## src/rtl/mu_bus_arbiter.sv

```systemverilog
// mu_bus_arbiter: shares one MemoryUnit port between the CPU (master 0) and the DMA engine (master 1)
// Ports: clk, nreset (synchronous, active-low);
//        m0_*/m1_*: address/data/we/start requests in, busy/q handshake out, one private copy per master;
//        mu_*: single MemoryUnit bus (address/data/we/start out, initDone/busy/q in);
//        timeout_err: one-cycle pulse when the MemoryUnit never acknowledged a start.
module mu_bus_arbiter #(
  parameter int FIXED_PRIO  = 0,
  parameter int ACK_TIMEOUT = 15
) (
  input  logic        clk,
  input  logic        nreset,
  input  logic [26:0] m0_address,
  input  logic [31:0] m0_data,
  input  logic        m0_we,
  input  logic        m0_start,
  output logic        m0_busy,
  output logic [31:0] m0_q,
  input  logic [26:0] m1_address,
  input  logic [31:0] m1_data,
  input  logic        m1_we,
  input  logic        m1_start,
  output logic        m1_busy,
  output logic [31:0] m1_q,
  output logic [26:0] mu_address,
  output logic [31:0] mu_data,
  output logic        mu_we,
  output logic        mu_start,
  input  logic        mu_initDone,
  input  logic        mu_busy,
  input  logic [31:0] mu_q,
  output logic        timeout_err
);
  localparam int CW = $clog2(ACK_TIMEOUT + 1);
  localparam logic [1:0] IDLE = 2'd0, ACK = 2'd1, DONE = 2'd2;
  logic [1:0]        r_state;
  logic [1:0]        r_pend;
  logic [1:0][26:0]  r_addr;
  logic [1:0][31:0]  r_data;
  logic [1:0]        r_we;
  logic [1:0][31:0]  r_q;
  logic              r_last;
  logic              r_grant;
  logic [CW-1:0]     r_cnt;
  logic [1:0]        w_start;
  logic [1:0][26:0]  w_addr;
  logic [1:0][31:0]  w_data;
  logic [1:0]        w_we;
  logic              w_grant;
  assign w_start = {m1_start, m0_start};
  assign w_addr  = {m1_address, m0_address};
  assign w_data  = {m1_data, m0_data};
  assign w_we    = {m1_we, m0_we};
  // a lone request wins outright; a contention goes to master 0 or to whoever did not win last time
  assign w_grant = (r_pend == 2'b11) ? ((FIXED_PRIO != 0) ? 1'b0 : ~r_last) : r_pend[1];
  assign m0_busy = r_pend[0];
  assign m1_busy = r_pend[1];
  assign m0_q    = r_q[0];
  assign m1_q    = r_q[1];
  always_ff @(posedge clk) begin
    if (!nreset) begin
      r_state     <= IDLE;
      r_pend      <= '0;
      r_addr      <= '0;
      r_data      <= '0;
      r_we        <= '0;
      r_q         <= '0;
      r_last      <= 1'b1;
      r_grant     <= 1'b0;
      r_cnt       <= '0;
      mu_address  <= '0;
      mu_data     <= '0;
      mu_we       <= 1'b0;
      mu_start    <= 1'b0;
      timeout_err <= 1'b0;
    end else begin
      mu_start    <= 1'b0;
      timeout_err <= 1'b0;
      // capture and completion never touch the same master: capture needs pend low, completion needs it high
      for (int i = 0; i < 2; i++)
        if (w_start[i] && !r_pend[i]) begin
          r_pend[i] <= 1'b1;
          r_addr[i] <= w_addr[i];
          r_data[i] <= w_data[i];
          r_we[i]   <= w_we[i];
        end
      case (r_state)
        IDLE:
          if (mu_initDone && |r_pend) begin
            r_grant    <= w_grant;
            r_last     <= w_grant;
            mu_address <= r_addr[w_grant];
            mu_data    <= r_data[w_grant];
            mu_we      <= r_we[w_grant];
            mu_start   <= 1'b1;
            r_cnt      <= '0;
            r_state    <= ACK;
          end
        ACK:
          if (mu_busy) r_state <= DONE;
          else if (r_cnt == CW'(ACK_TIMEOUT - 1)) begin
            timeout_err     <= 1'b1;
            r_q[r_grant]    <= '0;
            r_pend[r_grant] <= 1'b0;
            r_state         <= IDLE;
          end else r_cnt <= r_cnt + 1'b1;
        DONE:
          if (!mu_busy) begin
            r_q[r_grant]    <= mu_q;
            r_pend[r_grant] <= 1'b0;
            r_state         <= IDLE;
          end
        default: r_state <= IDLE;
      endcase
    end
  end
endmodule

```

## config.mk

```make
export PLATFORM = ihp-sg13g2
export DESIGN_NAME = mu_bus_arbiter
export DESIGN_NICKNAME = d
export VERILOG_FILES = /design/src/rtl/mu_bus_arbiter.sv
export SDC_FILE = /design/constraint.sdc
export NUM_CORES = 1
export LEC_CHECK = 0
export ABC_AREA = 1
export CAP_MARGIN = 0
export CORE_ASPECT_RATIO = 0.6
export CORE_UTILIZATION = 65
export DETAILED_ROUTE_END_ITERATION = 7
export DONT_BUFFER_PORTS = 1
export PLACE_DENSITY = 0.95
export SYNTH_ARGS = -nofsm -noshare
export SYNTH_HDL_FRONTEND = slang
export SYNTH_SLANG_ARGS = --single-unit
```

## constraint.sdc

```tcl
create_clock -name clk -period 1.7 [get_ports clk]
set_input_delay 0 -clock clk [delete_from_list [all_inputs] [get_ports clk]]
set_output_delay 0 -clock clk [all_outputs]
set_load 0.05 [all_outputs]
```

After elaboration in Yosys (flattened, before gate mapping)
Cells that the tools add are included.
Word-level totals
  register bits: 256
  output and inout port bits: 128
  logic and storage cells: 90
Operators by class
  add/subtract/negate cells: 1
  $lt $le $gt $ge: 3
  eq/ne operators: 10
  muxes and demuxes: 35
  bitwise operators: 7
  reduce and logical (&&, ||, !) cells: 16
Operators with widths (count)
  $mux W64: 3
  $pmux W64 S2: 1
  $mux W32: 3
  $and A64 B64 Y64: 1
  $bwmux W64: 1
  $not A64 Y64: 1
  $mux W27: 2
  $demux W32 S1: 1
  $mux W2: 7
  $mux W4: 3
  $mux W1: 10
  $ne A2 B2 Y1 const B: 5
  $pmux W4 S2: 1
  $reduce_and A4 Y1: 2
  $pmux W2 S3: 1
  $add A4 B1 Y4 const B: 1
  $eq A2 B2 Y1 const B: 2
  $eq A4 B4 Y1 const B: 1
  $logic_and A1 B1 Y1: 4
  $lt A1 B2 Y1 const B: 2
  $pmux W2 S2: 1
  $reduce_and A2 Y1: 2
  $reduce_bool A2 Y1: 2
  $ne A3 B3 Y1 const B: 1
  other kinds (11): 14

Logic depth before layout (Yosys ltp)
Gate-level depths: netlist of the first run.
  depth in word-level cells: 9
  gate-level depth with buffers: 12
  depth with buffers taken out: 8

Worst setup path before layout of the first run
Ideal clock, no wire load.
  path kind: register to register
  start point: reg r_pend[0]
  end point: reg mu_address[0]
  arrival time: 0.996 ns
  required time: 1.572 ns
  slack: 0.576 ns
  stages on the path, launching flop included: 9
  path buffers: 3
  clock period less this slack: 1.124 ns
  cells stage by stage: dfrbpq_1 > or2_1 > nand3_1 > buf_2 > nor2_1 > buf_4 > buf_8 > nand2_1 > o21ai_1
On the way
  longest elaborated chain between the ends: 4
  elaborated cells between the ends (all ways): 7
RTL lines
  start: declaration: line 36  | logic [1:0] r_pend;
  start signal: assignment: line 62  | r_pend <= '0;
  start signal: indexed assignment: line 81  | r_pend[i] <= 1'b1;
  start signal: indexed assignment: line 103  | r_pend[r_grant] <= 1'b0;
  $eq A2 B2 Y1: line 54  | assign w_grant = (r_pend == 2'b11) ? ((FIXED_PRIO != 0) ? 1'b0 : ~r_last) : r_pend[1];
  $mux W1: line 54
  $mux W27 (implied by the code) (2 in a row): line 91  | mu_address <= r_addr[w_grant];
  end signal: assignment: line 91
  end: declaration: line 24  | output logic [26:0] mu_address,
Parallel ways exist; a longest one is shown, timed or not. The select of a mux whose other input is x is not followed.
A chain may end at the register's enable or synchronous reset.

Final worst setup path of the first run
  start point: reg r_state[0]
  end point: reg r_q (netlist bit m0_q[30])
On the way
  longest elaborated chain between the ends: 3
  elaborated cells between the ends (all ways): 8
RTL lines
  start: declaration: line 35  | logic [1:0] r_state;
  start signal: assignment: line 61  | r_state <= IDLE;
  start signal: assignment: line 96  | r_state <= ACK;
  start signal: assignment: line 99  | if (mu_busy) r_state <= DONE;
  $eq A2 B1 Y1 / $eq A2 B2 Y1 (equally long branches): line 86  | case (r_state)
  $ne A2 B2 Y1 (no source line) / $reduce_bool A2 Y1 (equally long branches)
  $reduce_and A4 Y1 (no source line)
  end signal: indexed assignment: line 108  | r_q[r_grant] <= mu_q;
  end: declaration: line 40  | logic [1:0][31:0] r_q;
Parallel ways exist; a longest one is shown, timed or not.

==> metrics.yaml, run 1 <==
global_routing:
  grt_pass1_wl_um: 113000
  grt_max_degree: 117
  grt_pass1_vias: 14144
  antenna_found_initial: 0
  gr-total-overflow: 0
  track_usage: 0.180
critical_path:
  cpPeakStageDelay_ns: 0.41
  crit_type: "reg2reg"
  r2r_setup_slack_ns: 0.05
  end_kind: "flip-flop"
  cp_max_fo: 8
  cp-start-kind: "flip-flop"
  cp.required_ns: 1.87
  path_buf_inv: 5
  critPathSlowestCell: "dlygate4sd3_1"
  cpLargestDelayFamily: "buffers and inverters"
  crit_chain: "inv_2 -> nand2_2 -> buf_8 -> buf_2 -> buf_2 -> nor3_2 -> nor2b_2 -> nand3_1 -> nand2_1 -> dlygate4sd3_1 -> nor2b_2"
  cp.arrival_ns: 1.82
finish:
  drive_gt1_frac: 0.0962
  fin_area_um2: 32800
  areaGrowthSynthToFinish_pct: 30.6
  layout_common_cells: "inv_1, nand2_1, tiehi"
  finalNetCount: 2529
  final_common_cell: "inv_1"
route:
  wl_per_cell_um: 33.9
  wl_metal2_um: 38000
  first_pass_iters: 8
  wl_metal4_um: 13500
  dr.first_iter.drc_count: 2234
  viasPerCell: 6.57
  metal3_length_um: 28600
  num_vias: 15573
  wirelength_um: 80400
  antenna_left: 0
  route.detailed.drc: 0
timing:
  fin_skew_ns: 0.0181
  finalSetupTns_ns: 0
  max_clock_freq_mhz: 606
  hold_viol: 5
  slew_violations: 0
  report.final.setup_viol: 0
  layout_worst_path_cycle_share: 0.971
  maxSlewHeadroom: 0.823
  hold_ws_ns: -0.0193
  fanout_violations: 0
  fin_ws_ns: 0.0493
  worst_pin_slew_ns: 0.445
  fin_crit_ns: 1.65
placement:
  place_area_um2: 27000
  gp_congestion: 0.570
  post-place-ws_ns: 0.250
  dp_hpwl_um: 41600
  port_buffers: 0
job:
  drv_cap: 0
status:
  status: "complete, but fails checks"
  failed_checks: "negative hold slack"
logic_synthesis:
  synth_warnings: 1
  syn_area_per_cell_um2: 14.2
  synthCells: 1773
  synth.mux.area_fraction: 0
  synth-seq-area-share: 0.500
  yosys.area.top_type_share: 0.500
  syn-cell-area_um2: 25100
  yosys.area.top_type: "dfrbpq_1"
  synth_simple_gate_area_frac: 0.235
  synth-xor-area-share: 0
  synth_comb_area_leader: "simple AND/OR/NAND/NOR gates"
  synth_compound_area_frac: 0.135
  netlist_top_cells_area: "dfrbpq_1, o21ai_1, nand2_1, inv_1, a21oi_1"
  ys_types: 22
  ys_ff_latch: 256
power:
  max-vdd-ir-drop_mv: 14.4
  p_leak_nw: 627
  finalPower_mw: 15.4
  power.density_nw_per_um2: 471
floorplan:
  core_um2: 37300
  ios: 286
  die_width_um: 289
  rows: 39
  initial_utilization: 0.673
  fp.dieArea_um2: 54000
  die_h_um: 187
  n_tap_cell: 0
clock_network:
  h-tree-depth: 3
  clock_latency_ns: 0.29
  clk_pin_slew_ns: 0.03
  numCtsBuffers: 41
  cts.sink_count: 256
  cts_tree: "built"
  clockBufferDepth: 3
  cts_root_buf: "buf_8"
hold_path:
  hold_path_class: "in2reg"
kinds of logic after synthesis:
family,after synthesis
and+or+nand+nor,674
buffers and inverters,468
AOI/OAI and AO/OA,374
DFF,256
other,1
state kept, by name, indices dropped and copies added (netlist names):
signal       count
r_grant          1
m1_q            32
mu_address      27
r_data          64
mu_data         32
mu_start         1
r_addr          54
r_we             2
m0_q            32
mu_we            1
r_state          2
r_last           1
r_pend           2
timeout_err      1
r_cnt            4
Yosys cell counts:
cell / instances
a21oi_1: 130
buf_1: 47
buf_2: 50
buf_4: 9
buf_8: 19
dfrbpq_1: 256
inv_1: 340
inv_2: 2
inv_4: 1
nand2_1: 295
nand2_2: 37
nand2b_1: 4
nand2b_2: 30
nand3_1: 69
nor2_1: 69
nor2_2: 2
nor2b_1: 72
nor2b_2: 60
nor3_1: 33
o21ai_1: 244
or2_1: 3
tiehi: 1
per-layer routing:
layer,track usage,share of wire,up-vias
Metal1,-,-,6571
Metal3,0.227,0.36,1656
Metal5,0,0.0037,-
Metal2,0.483,0.47,7298
Metal4,0.0427,0.17,48
repair_timing:
action                                  in CTS  in global routing
setup buffers                                0                  3
endpoints found under the setup margin       0                 44
gates resized for setup                      0                 35
endpoints found under the hold margin      192                  0
hold buffers                               239                  0
stage by stage:
stage / utilization / instances
after detailed placement: 0.723 / 2074
final: 0.879 / 2370
after floorplan: - / 2028
after global routing: 0.879 / 2369
after global placement: 0.723 / 2074
after CTS: 0.873 / 2354
final cells by class:
cell class                      instances  area, um2
Sequential cell                       256      12500
Multi-Input combinational cell       1048       9320
Timing Repair Buffer                  425       5500
Inverter                              343       1880
Tie cell                              256       1860
Antenna cell                            1       5.44
Fill cell                             951       4520
Clock buffer                           41       1660
worst register-to-register path: cells and delay by family, from the launching register on:
family / cells / stage delay [ns]
flip-flops: 1 / 0.20
AND/OR/NAND/NOR: 6 / 0.51
buffers and inverters: 5 / 0.82
path summary, 6_finish.rpt:
path,from,end,depth (start not counted)
worst max-delay path,r_state[0]$_SDFFE_PN0P_,m0_q[30]$_SDFFE_PN0P_,11
worst min-delay path,nreset,r_cnt[3]$_SDFFE_PN0P_,2
worst max register to register,r_state[0]$_SDFFE_PN0P_,m0_q[30]$_SDFFE_PN0P_,11
worst min register to register,r_cnt[1]$_SDFFE_PN0P_,r_cnt[1]$_SDFFE_PN0P_,2
power by group:
group	internal (mW)	total (mW)	switching [mW]
clock network	3.13	5.10	1.97
registers	8.54	8.84	0.307
logic	0.665	1.48	0.815
total	12.3	15.4	3.09
No activity file was read; power rests on OpenSTA's default activity.
==> inputs of run 2 (changes only) <==
ABC_AREA = not set   (was 1)
REMOVE_ABC_BUFFERS = 1   (was not set)
==> run 2 against run 1 <==
  * The run now ends clean
  * Cell count fell by 29%
  * Worst setup slack better by 0.16 ns
  * Total power fell by 2.5%
  * Hold slack better by 0.087 ns
  * Non-clock buffer count shrank 113
  * Flip-flop and latch count unchanged
  * Final area decreased by 16%
  * Clock power down 3%
  * Critical path depth down 4
  * Via count fell by 27%
  * Global-route usage fell by 1.3 points
  * Critical endpoint is now m0_q[11]$_SDFFE_PN0P_
==> metrics.yaml, run 2 <==
floorplan:
  ios: 286  # unchanged
  core_um2: 31700  # -15%
  n_tap_cell: 0  # unchanged
  fp.dieArea_um2: 46900  # -13%
  rows: 36  # -7.7%
  die_width_um: 268  # -7.1%
  initial_utilization: 0.669  # -0.00403
  die_h_um: 175  # -6.6%
finish:
  areaGrowthSynthToFinish_pct: 29.2
  largest-register: "r_data"
  drive_gt1_frac: 0.0445  # -0.0517
  fin_area_um2: 27400  # -16%
  antennaDiodeCount: 0  # -1
  top_regs: "r_data x64, r_addr x54"
  finalNetCount: 1845  # -27%
  final_cells: 1685  # -29%
  largest_register_ffs: 64  # unchanged
  layout_common_cells: "dfrbpq_1, tiehi, nand2_1"
timing:
  worst_pin_slew_ns: 0.422  # -0.0227 ns
  fin_skew_ns: 0.0139  # -0.00418 ns
  finalSetupTns_ns: 0  # unchanged
  fin_crit_ns: 1.49  # -0.161 ns
  rsz0062_at_grt: "false"
  slew_violations: 0  # unchanged
  layout_worst_path_cycle_share: 0.876  # -0.0950
  fanout_violations: 0  # unchanged
  hold_ws_ns: 0.0675  # +0.0869 ns
  hold_viol: 0  # -5
  report.final.setup_viol: 0  # unchanged
  maxSlewHeadroom: 0.832  # +0.00907
  max_clock_freq_mhz: 671  # +11%
critical_path:
  cp.required_ns: 1.84  # -0.03 ns
  rr_endpoint: "m0_q[11]$_SDFFE_PN0P_"
  path_buf_inv: 2  # -3
  reg2regPathDepth: 7  # -4
  cp-start-kind: "flip-flop"
  cpPeakStageDelay_ns: 0.24  # -0.17 ns
  r2r-start: "r_cnt[1]$_SDFFE_PN0P_"
  cp.arrival_ns: 1.63  # -0.19 ns
  cpLargestDelayFamily: "compound AO/OA/AOI/OAI gates"
  crit_type: "reg2reg"
  cp_max_fo: 8  # unchanged
  critPathSlowestCell: "dfrbpq_1"
  crit_start: "r_cnt[1]$_SDFFE_PN0P_"
  r2r_setup_slack_ns: 0.21  # +0.16 ns
  crit_chain: "nand2_1 -> nor3_2 -> o21ai_1 -> buf_2 -> buf_1 -> o21ai_1 -> a21oi_1"
  end_kind: "flip-flop"
  critical-path-top-cell-by-count: "o21ai_1"
global_routing:
  metal2_usage: 0.447  # -0.0355
  gr-total-overflow: 0  # unchanged
  antenna_found_initial: 0  # unchanged
  grtUsagemetal3: 0.215  # -0.0113
  grt_max_degree: 9  # -92%
  grt_pass1_wl_um: 89600  # -21%
  use_metal4: 0.0342  # -0.00847
  top_usage_layer: "Metal2"
  grt_pass1_vias: 10990  # -22%
  track_usage: 0.166  # -0.0132
logic_synthesis:
  netlist_top_cells_area: "dfrbpq_1, a21oi_1, nand2_1, nor2_1, nand2b_1"
  ys_types: 28  # +27%
  synth_warnings: 1  # unchanged
  ys.flop_type: "dfrbpq_1"
  synth.most_common_cell: "dfrbpq_1"
  ys_ff_latch: 256  # unchanged
  syn_area_per_cell_um2: 18.1  # +28%
  synth_top_cells_by_count: "dfrbpq_1, nand2_1, nor2_1, a21oi_1, nand2b_1"
  syn-cell-area_um2: 21200  # -16%
  yosys.area.top_type: "dfrbpq_1"
  yosys.area.top_type_share: 0.592  # +0.0921
  synthCells: 1174  # -34%
  synth-seq-area-share: 0.592  # +0.0921
power:
  finalPower_mw: 15.0  # -2.5%
  power.density_nw_per_um2: 549  # +17%
  p_leak_nw: 516  # -18%
  max-vdd-ir-drop_mv: 10.3  # -28%
route:
  antenna_left: 0  # unchanged
  wl_per_cell_um: 36.1  # +6.4%
  wirelength_um: 60900  # -24%
  viasPerCell: 6.70  # +2.0%
  first_pass_iters: 5  # -3
  route.detailed.drc: 0  # unchanged
  dr.first_iter.drc_count: 1182  # -47%
  num_vias: 11291  # -27%
placement:
  place_inst: 1488  # -28%
  gp_congestion: 0.536  # -5.9%
  port_buffers: 0  # unchanged
  dp_hpwl_um: 36200  # -13%
  place_area_um2: 23200  # -14%
hold_path:
  holdPathStages: 3  # +1
  hold_path_class: "in2reg"
  min_to: "mu_address[8]$_SDFFE_PN0P_"
  hp-start: "mu_initDone"
clock_network:
  clock_latency_ns: 0.29  # about the same
  cts_root_buf: "buf_8"
  clockBufferDepth: 3  # unchanged
  h-tree-depth: 3  # unchanged
  cts_tree: "built"
  cts_setup_buffers: 0  # unchanged
  clk_pin_slew_ns: 0.03  # about the same
  numCtsBuffers: 41  # unchanged
  cts_hold_buf: 156  # -35%
  post_cts_resized: 0  # unchanged
  cts.sink_count: 256  # unchanged
job:
  drv_cap: 0  # unchanged
status:
  status: "finished, final reports clean"
## run 2: cell type report
cell class	count	area (um2)
multi-input combinational	816	7500
clock buffer	41	1660
timing repair buffer	312	3800
fill	880	4300
inverter	4	23.6
sequential	256	12500
tie	256	1860
## run 2: worst max-delay path by stage
stage,to,slack (ns),depth (start not counted)
after floorplan,mu_address[0]$_SDFFE_PN0P_,-1.25,5
after global placement,r_addr[20]$_SDFFE_PN0P_,0.41,7
after detailed placement,r_addr[3]$_SDFFE_PN0P_,0.37,7
after CTS,mu_data[15]$_SDFFE_PN0P_,0.30,6
after global routing,m1_q[26]$_SDFFE_PN0P_,0.12,7
final,m0_q[11]$_SDFFE_PN0P_,0.21,7
## run 2: power breakdown
group	switching [mW]	internal, mW
clock network	1.83	3.12
logic	0.639	0.553
registers	0.367	8.53
total	2.83	12.2
## run 2: per-stage QoR
| stage | worst slack (ns) | utilization |
|---|---|---|
| 3_3_place_gp | 0.413 | 0.731 |
| 6_report | 0.211 | 0.864 |
| 2_1_floorplan | -1.25 | - |
| 4_1_cts | 0.297 | 0.864 |
| 5_1_grt | 0.115 | 0.864 |
| 3_5_place_dp | 0.367 | 0.731 |
## run 2: logic make-up (layout without fill, tap and decap cells)
group	Yosys count	count (layout)	synth area share
buffers and inverters	101	357	0.0542
multiplexers	60	60	0.0514
AO/OA/AOI/OAI	228	228	0.101
flip-flops	256	256	0.592
other	1	256	0.000342
AND/OR/NAND/NOR	528	528	0.202
## run 2: worst reg2reg max path: stages, from the launching register on
cell and delay, ns:
dfrbpq_1 0.24, nand2_1 0.18, nor3_2 0.14, o21ai_1 0.10
buf_2 0.16, buf_1 0.19, o21ai_1 0.18, a21oi_1 0.15
## run 2: routing by layer
| metal | share of wire | routed length [um] |
|---|---|---|
| Metal2 | 0.50 | 30600 |
| Metal5 | 0.0018 | 112 |
| Metal4 | 0.13 | 7780 |
| Metal3 | 0.37 | 22300 |
==> inputs of run 3 (changes only) <==
ABC_AREA = 1   (was not set)
CTS_CLUSTER_DIAMETER = 80   (was not set)
==> run 3 against run 2 <==
  * The run now ends with negative hold slack unresolved
  * Clock power increased by 2%
  * Non-clock buffer count increased by 46
  * Count of clock-buffer cells in the layout unchanged
  * Sequential power decreased by 0.6%
  * Flip-flop and latch count unchanged
  * Die area increased by 15%
  * Sequential share of layout area decreased by 6.1 points
  * Final area increased by 15%
  * Combinational power increased by 13%
  * Maximum frequency decreased by 10%
  * Critical endpoint is now r_addr[32]$_SDFFE_PN0P_
==> metrics.yaml, run 3 (same netlist as run 1, synthesis figures left out) <==
status:
  status: "complete, but fails checks"
  failed_checks: "negative hold slack"
global_routing:
  grtUsagemetal3: 0.225  # +0.00964
  track_usage: 0.180  # +0.0137
  grt_pass1_wl_um: 112000  # +25%
  antenna_found_initial: 1  # +1
  use_metal4: 0.0516  # +0.0174
  gr-total-overflow: 0  # unchanged
  grt_max_degree: 146  # +137
  top_usage_layer: "Metal2"
  metal2_usage: 0.478  # +0.0307
  grt_pass1_vias: 13968  # +27%
finish:
  fin_util: 0.847  # -0.0174
  layout_common_cells: "inv_1, nand2_1, dfrbpq_1, tiehi, o21ai_1"
  fillers: 1112  # +26%
  multi_input_area_um2: 9300  # +24%
  largest-register: "r_data"
  antennaDiodeCount: 0  # unchanged
  final_common_cell: "inv_1"
  top_regs: "r_data x64, r_addr x54"
  drive_gt1_frac: 0.0869  # +0.0424
  largest_register_ffs: 64  # unchanged
  finalNetCount: 2462  # +33%
  areaGrowthSynthToFinish_pct: 25.9
  ff_latch_area_um2: 12500  # unchanged
route:
  dr.first_iter.drc_count: 2093  # +77%
  num_vias: 15175  # +34%
  antenna_left: 0  # unchanged
  viasPerCell: 6.59  # -1.6%
  wl_per_cell_um: 34.1  # -5.5%
  first_pass_iters: 5  # unchanged
  route.detailed.drc: 0  # unchanged
  wirelength_um: 78600  # +29%
floorplan:
  ios: 286  # unchanged
  die_h_um: 187  # +7.1%
  initial_utilization: 0.673  # +0.00403
  fp.dieArea_um2: 54000  # +15%
  rows: 39  # +8.3%
  core_um2: 37300  # +18%
  die_width_um: 289  # +7.7%
  n_tap_cell: 0  # unchanged
power:
  power.density_nw_per_um2: 482  # -12%
  pwr-share-comb: 0.088  # +0.009
  switchingPower_mw: 3.03  # +6.8%
  switching_share: 0.199  # +0.0101
  seqPwrFrac: 0.580  # -0.011
  clkPwrFrac: 0.332  # +0.003
  max-vdd-ir-drop_mv: 10.8  # +4.1%
  p_leak_nw: 655  # +27%
  finalPower_mw: 15.2  # +1.3%
  intPower_mw: 12.2  # about the same
critical_path:
  cp.arrival_ns: 1.81  # +0.18 ns
  cp_max_fo: 8  # unchanged
  end_kind: "flip-flop"
  crit_type: "reg2reg"
  cpPeakStageDelay_ns: 0.45  # +0.21 ns
  critPathSlowestCell: "dlygate4sd3_1"
  cp.required_ns: 1.85  # about the same
  cp-start-kind: "flip-flop"
  crit_chain: "nor2b_1 -> buf_8 -> buf_1 -> buf_2 -> o21ai_1 -> a21oi_1 -> dlygate4sd3_1"
clock_network:
  numCtsBuffers: 41  # unchanged
  clockBufferDepth: 3  # unchanged
  cts.sink_count: 256  # unchanged
  clock_latency_ns: 0.29  # about the same
  clk_pin_slew_ns: 0.03  # about the same
  h-tree-depth: 3  # unchanged
  cts_root_buf: "buf_8"
  cts_setup_buffers: 0  # unchanged
  cts_tree: "built"
timing:
  hold_viol: 86  # +86
  report.final.setup_viol: 0  # unchanged
  max_clock_freq_mhz: 604  # -10%
  worst_pin_slew_ns: 0.367  # -0.0551 ns
  hold_ws_ns: -0.0759  # -0.143 ns
  fin_crit_ns: 1.66  # +0.167 ns
  fanout_violations: 0  # unchanged
  fin_skew_ns: 0.0150  # +0.00110 ns
  slew_violations: 0  # unchanged
  layout_worst_path_cycle_share: 0.974  # +0.0983
  maxSlewHeadroom: 0.854  # +0.0220
placement:
  port_buffers: 0  # unchanged
  gp_congestion: 0.551  # +2.8%
  dp_hpwl_um: 42900  # +19%
job:
  drv_cap: 0  # unchanged
hold_path:
  hold_path_class: "in2reg"
[run 3: changes by cell type in the layout (fill, tap and decap cells not counted), moves of 60 or more]
cell | previous run | this run
nor2b_1 | 4 | 72
nand2b_1 | 122 | 4
o21ai_1 | 37 | 244
mux2_1 | 60 | 0
inv_1 | 3 | 340
nor2b_2 | 0 | 60
nor2_1 | 159 | 68
nand3_1 | 5 | 69
nand2_1 | 160 | 295
[run 3: path summary, 6_finish.rpt]
check                             start                      end  slack, ns  cells after the start
setup / recovery   r_pend[1]$_SDFF_PN0_  r_addr[32]$_SDFFE_PN0P_       0.04                      7
hold reg to reg   r_cnt[1]$_SDFFE_PN0P_    r_cnt[1]$_SDFFE_PN0P_       0.32                      2
hold / removal                   nreset   r_data[4]$_SDFFE_PN0P_      -0.08                      2
setup reg to reg   r_pend[1]$_SDFF_PN0_  r_addr[32]$_SDFFE_PN0P_       0.04                      7
[run 3: layer usage]
| metal | up-vias | wire [um] |
|---|---|---|
| Metal5 | - | 385 |
| Metal4 | 66 | 13800 |
| Metal3 | 1668 | 27700 |
| Metal2 | 7015 | 36700 |
| Metal1 | 6426 | - |
[run 3: worst max-delay path, delay by kind of cell, from the launching register on]
kind | cells | cell delay [ns]
AO/OA/AOI/OAI | 2 | 0.21
buffers and inverters | 4 | 0.96
flip-flops | 1 | 0.22
AND/OR/NAND/NOR | 1 | 0.12
[run 3: what timing repair did]
action                                  4_1_cts  5_1_grt
endpoints found under the hold margin       168        0
hold buffers                                179        0
resized for setup                             0       12
endpoints found under the setup margin        0       21
[run 3: final cells by class]
cell class | count | area share
inverters | 343 | 0.0594
clock buffers | 41 | 0.0527
flip-flops and latches | 256 | 0.397
repair buffers | 358 | 0.138
tie cells | 256 | 0.0588
multi-input cells | 1048 | 0.295
[run 3: power groups by stage]
| stage | registers (mW) | clock network (mW) | logic (mW) |
|---|---|---|---|
| 2_1_floorplan | 8.84 | 0 | 0.581 |
| 3_3_place_gp | 8.86 | 0 | 0.780 |
| 3_5_place_dp | 8.88 | 0 | 0.832 |
| 4_1_cts | 8.82 | 4.88 | 1.16 |
| 5_1_grt | 8.86 | 5.22 | 1.42 |
| 6_report | 8.84 | 5.06 | 1.34 |
[run 3: through the flow]
step                      TNS [ns]  area [um2]  std cells  worst slack, ns
after floorplan            -354.20       25600       1903            -2.16
after global placement           0       26900       2075            0.379
after detailed placement         0       26900       2075            0.223
after CTS                        0       31500       2295            0.162
after global routing       -0.0233       31600       2302          -0.0233
final                            0       31600       2302           0.0436
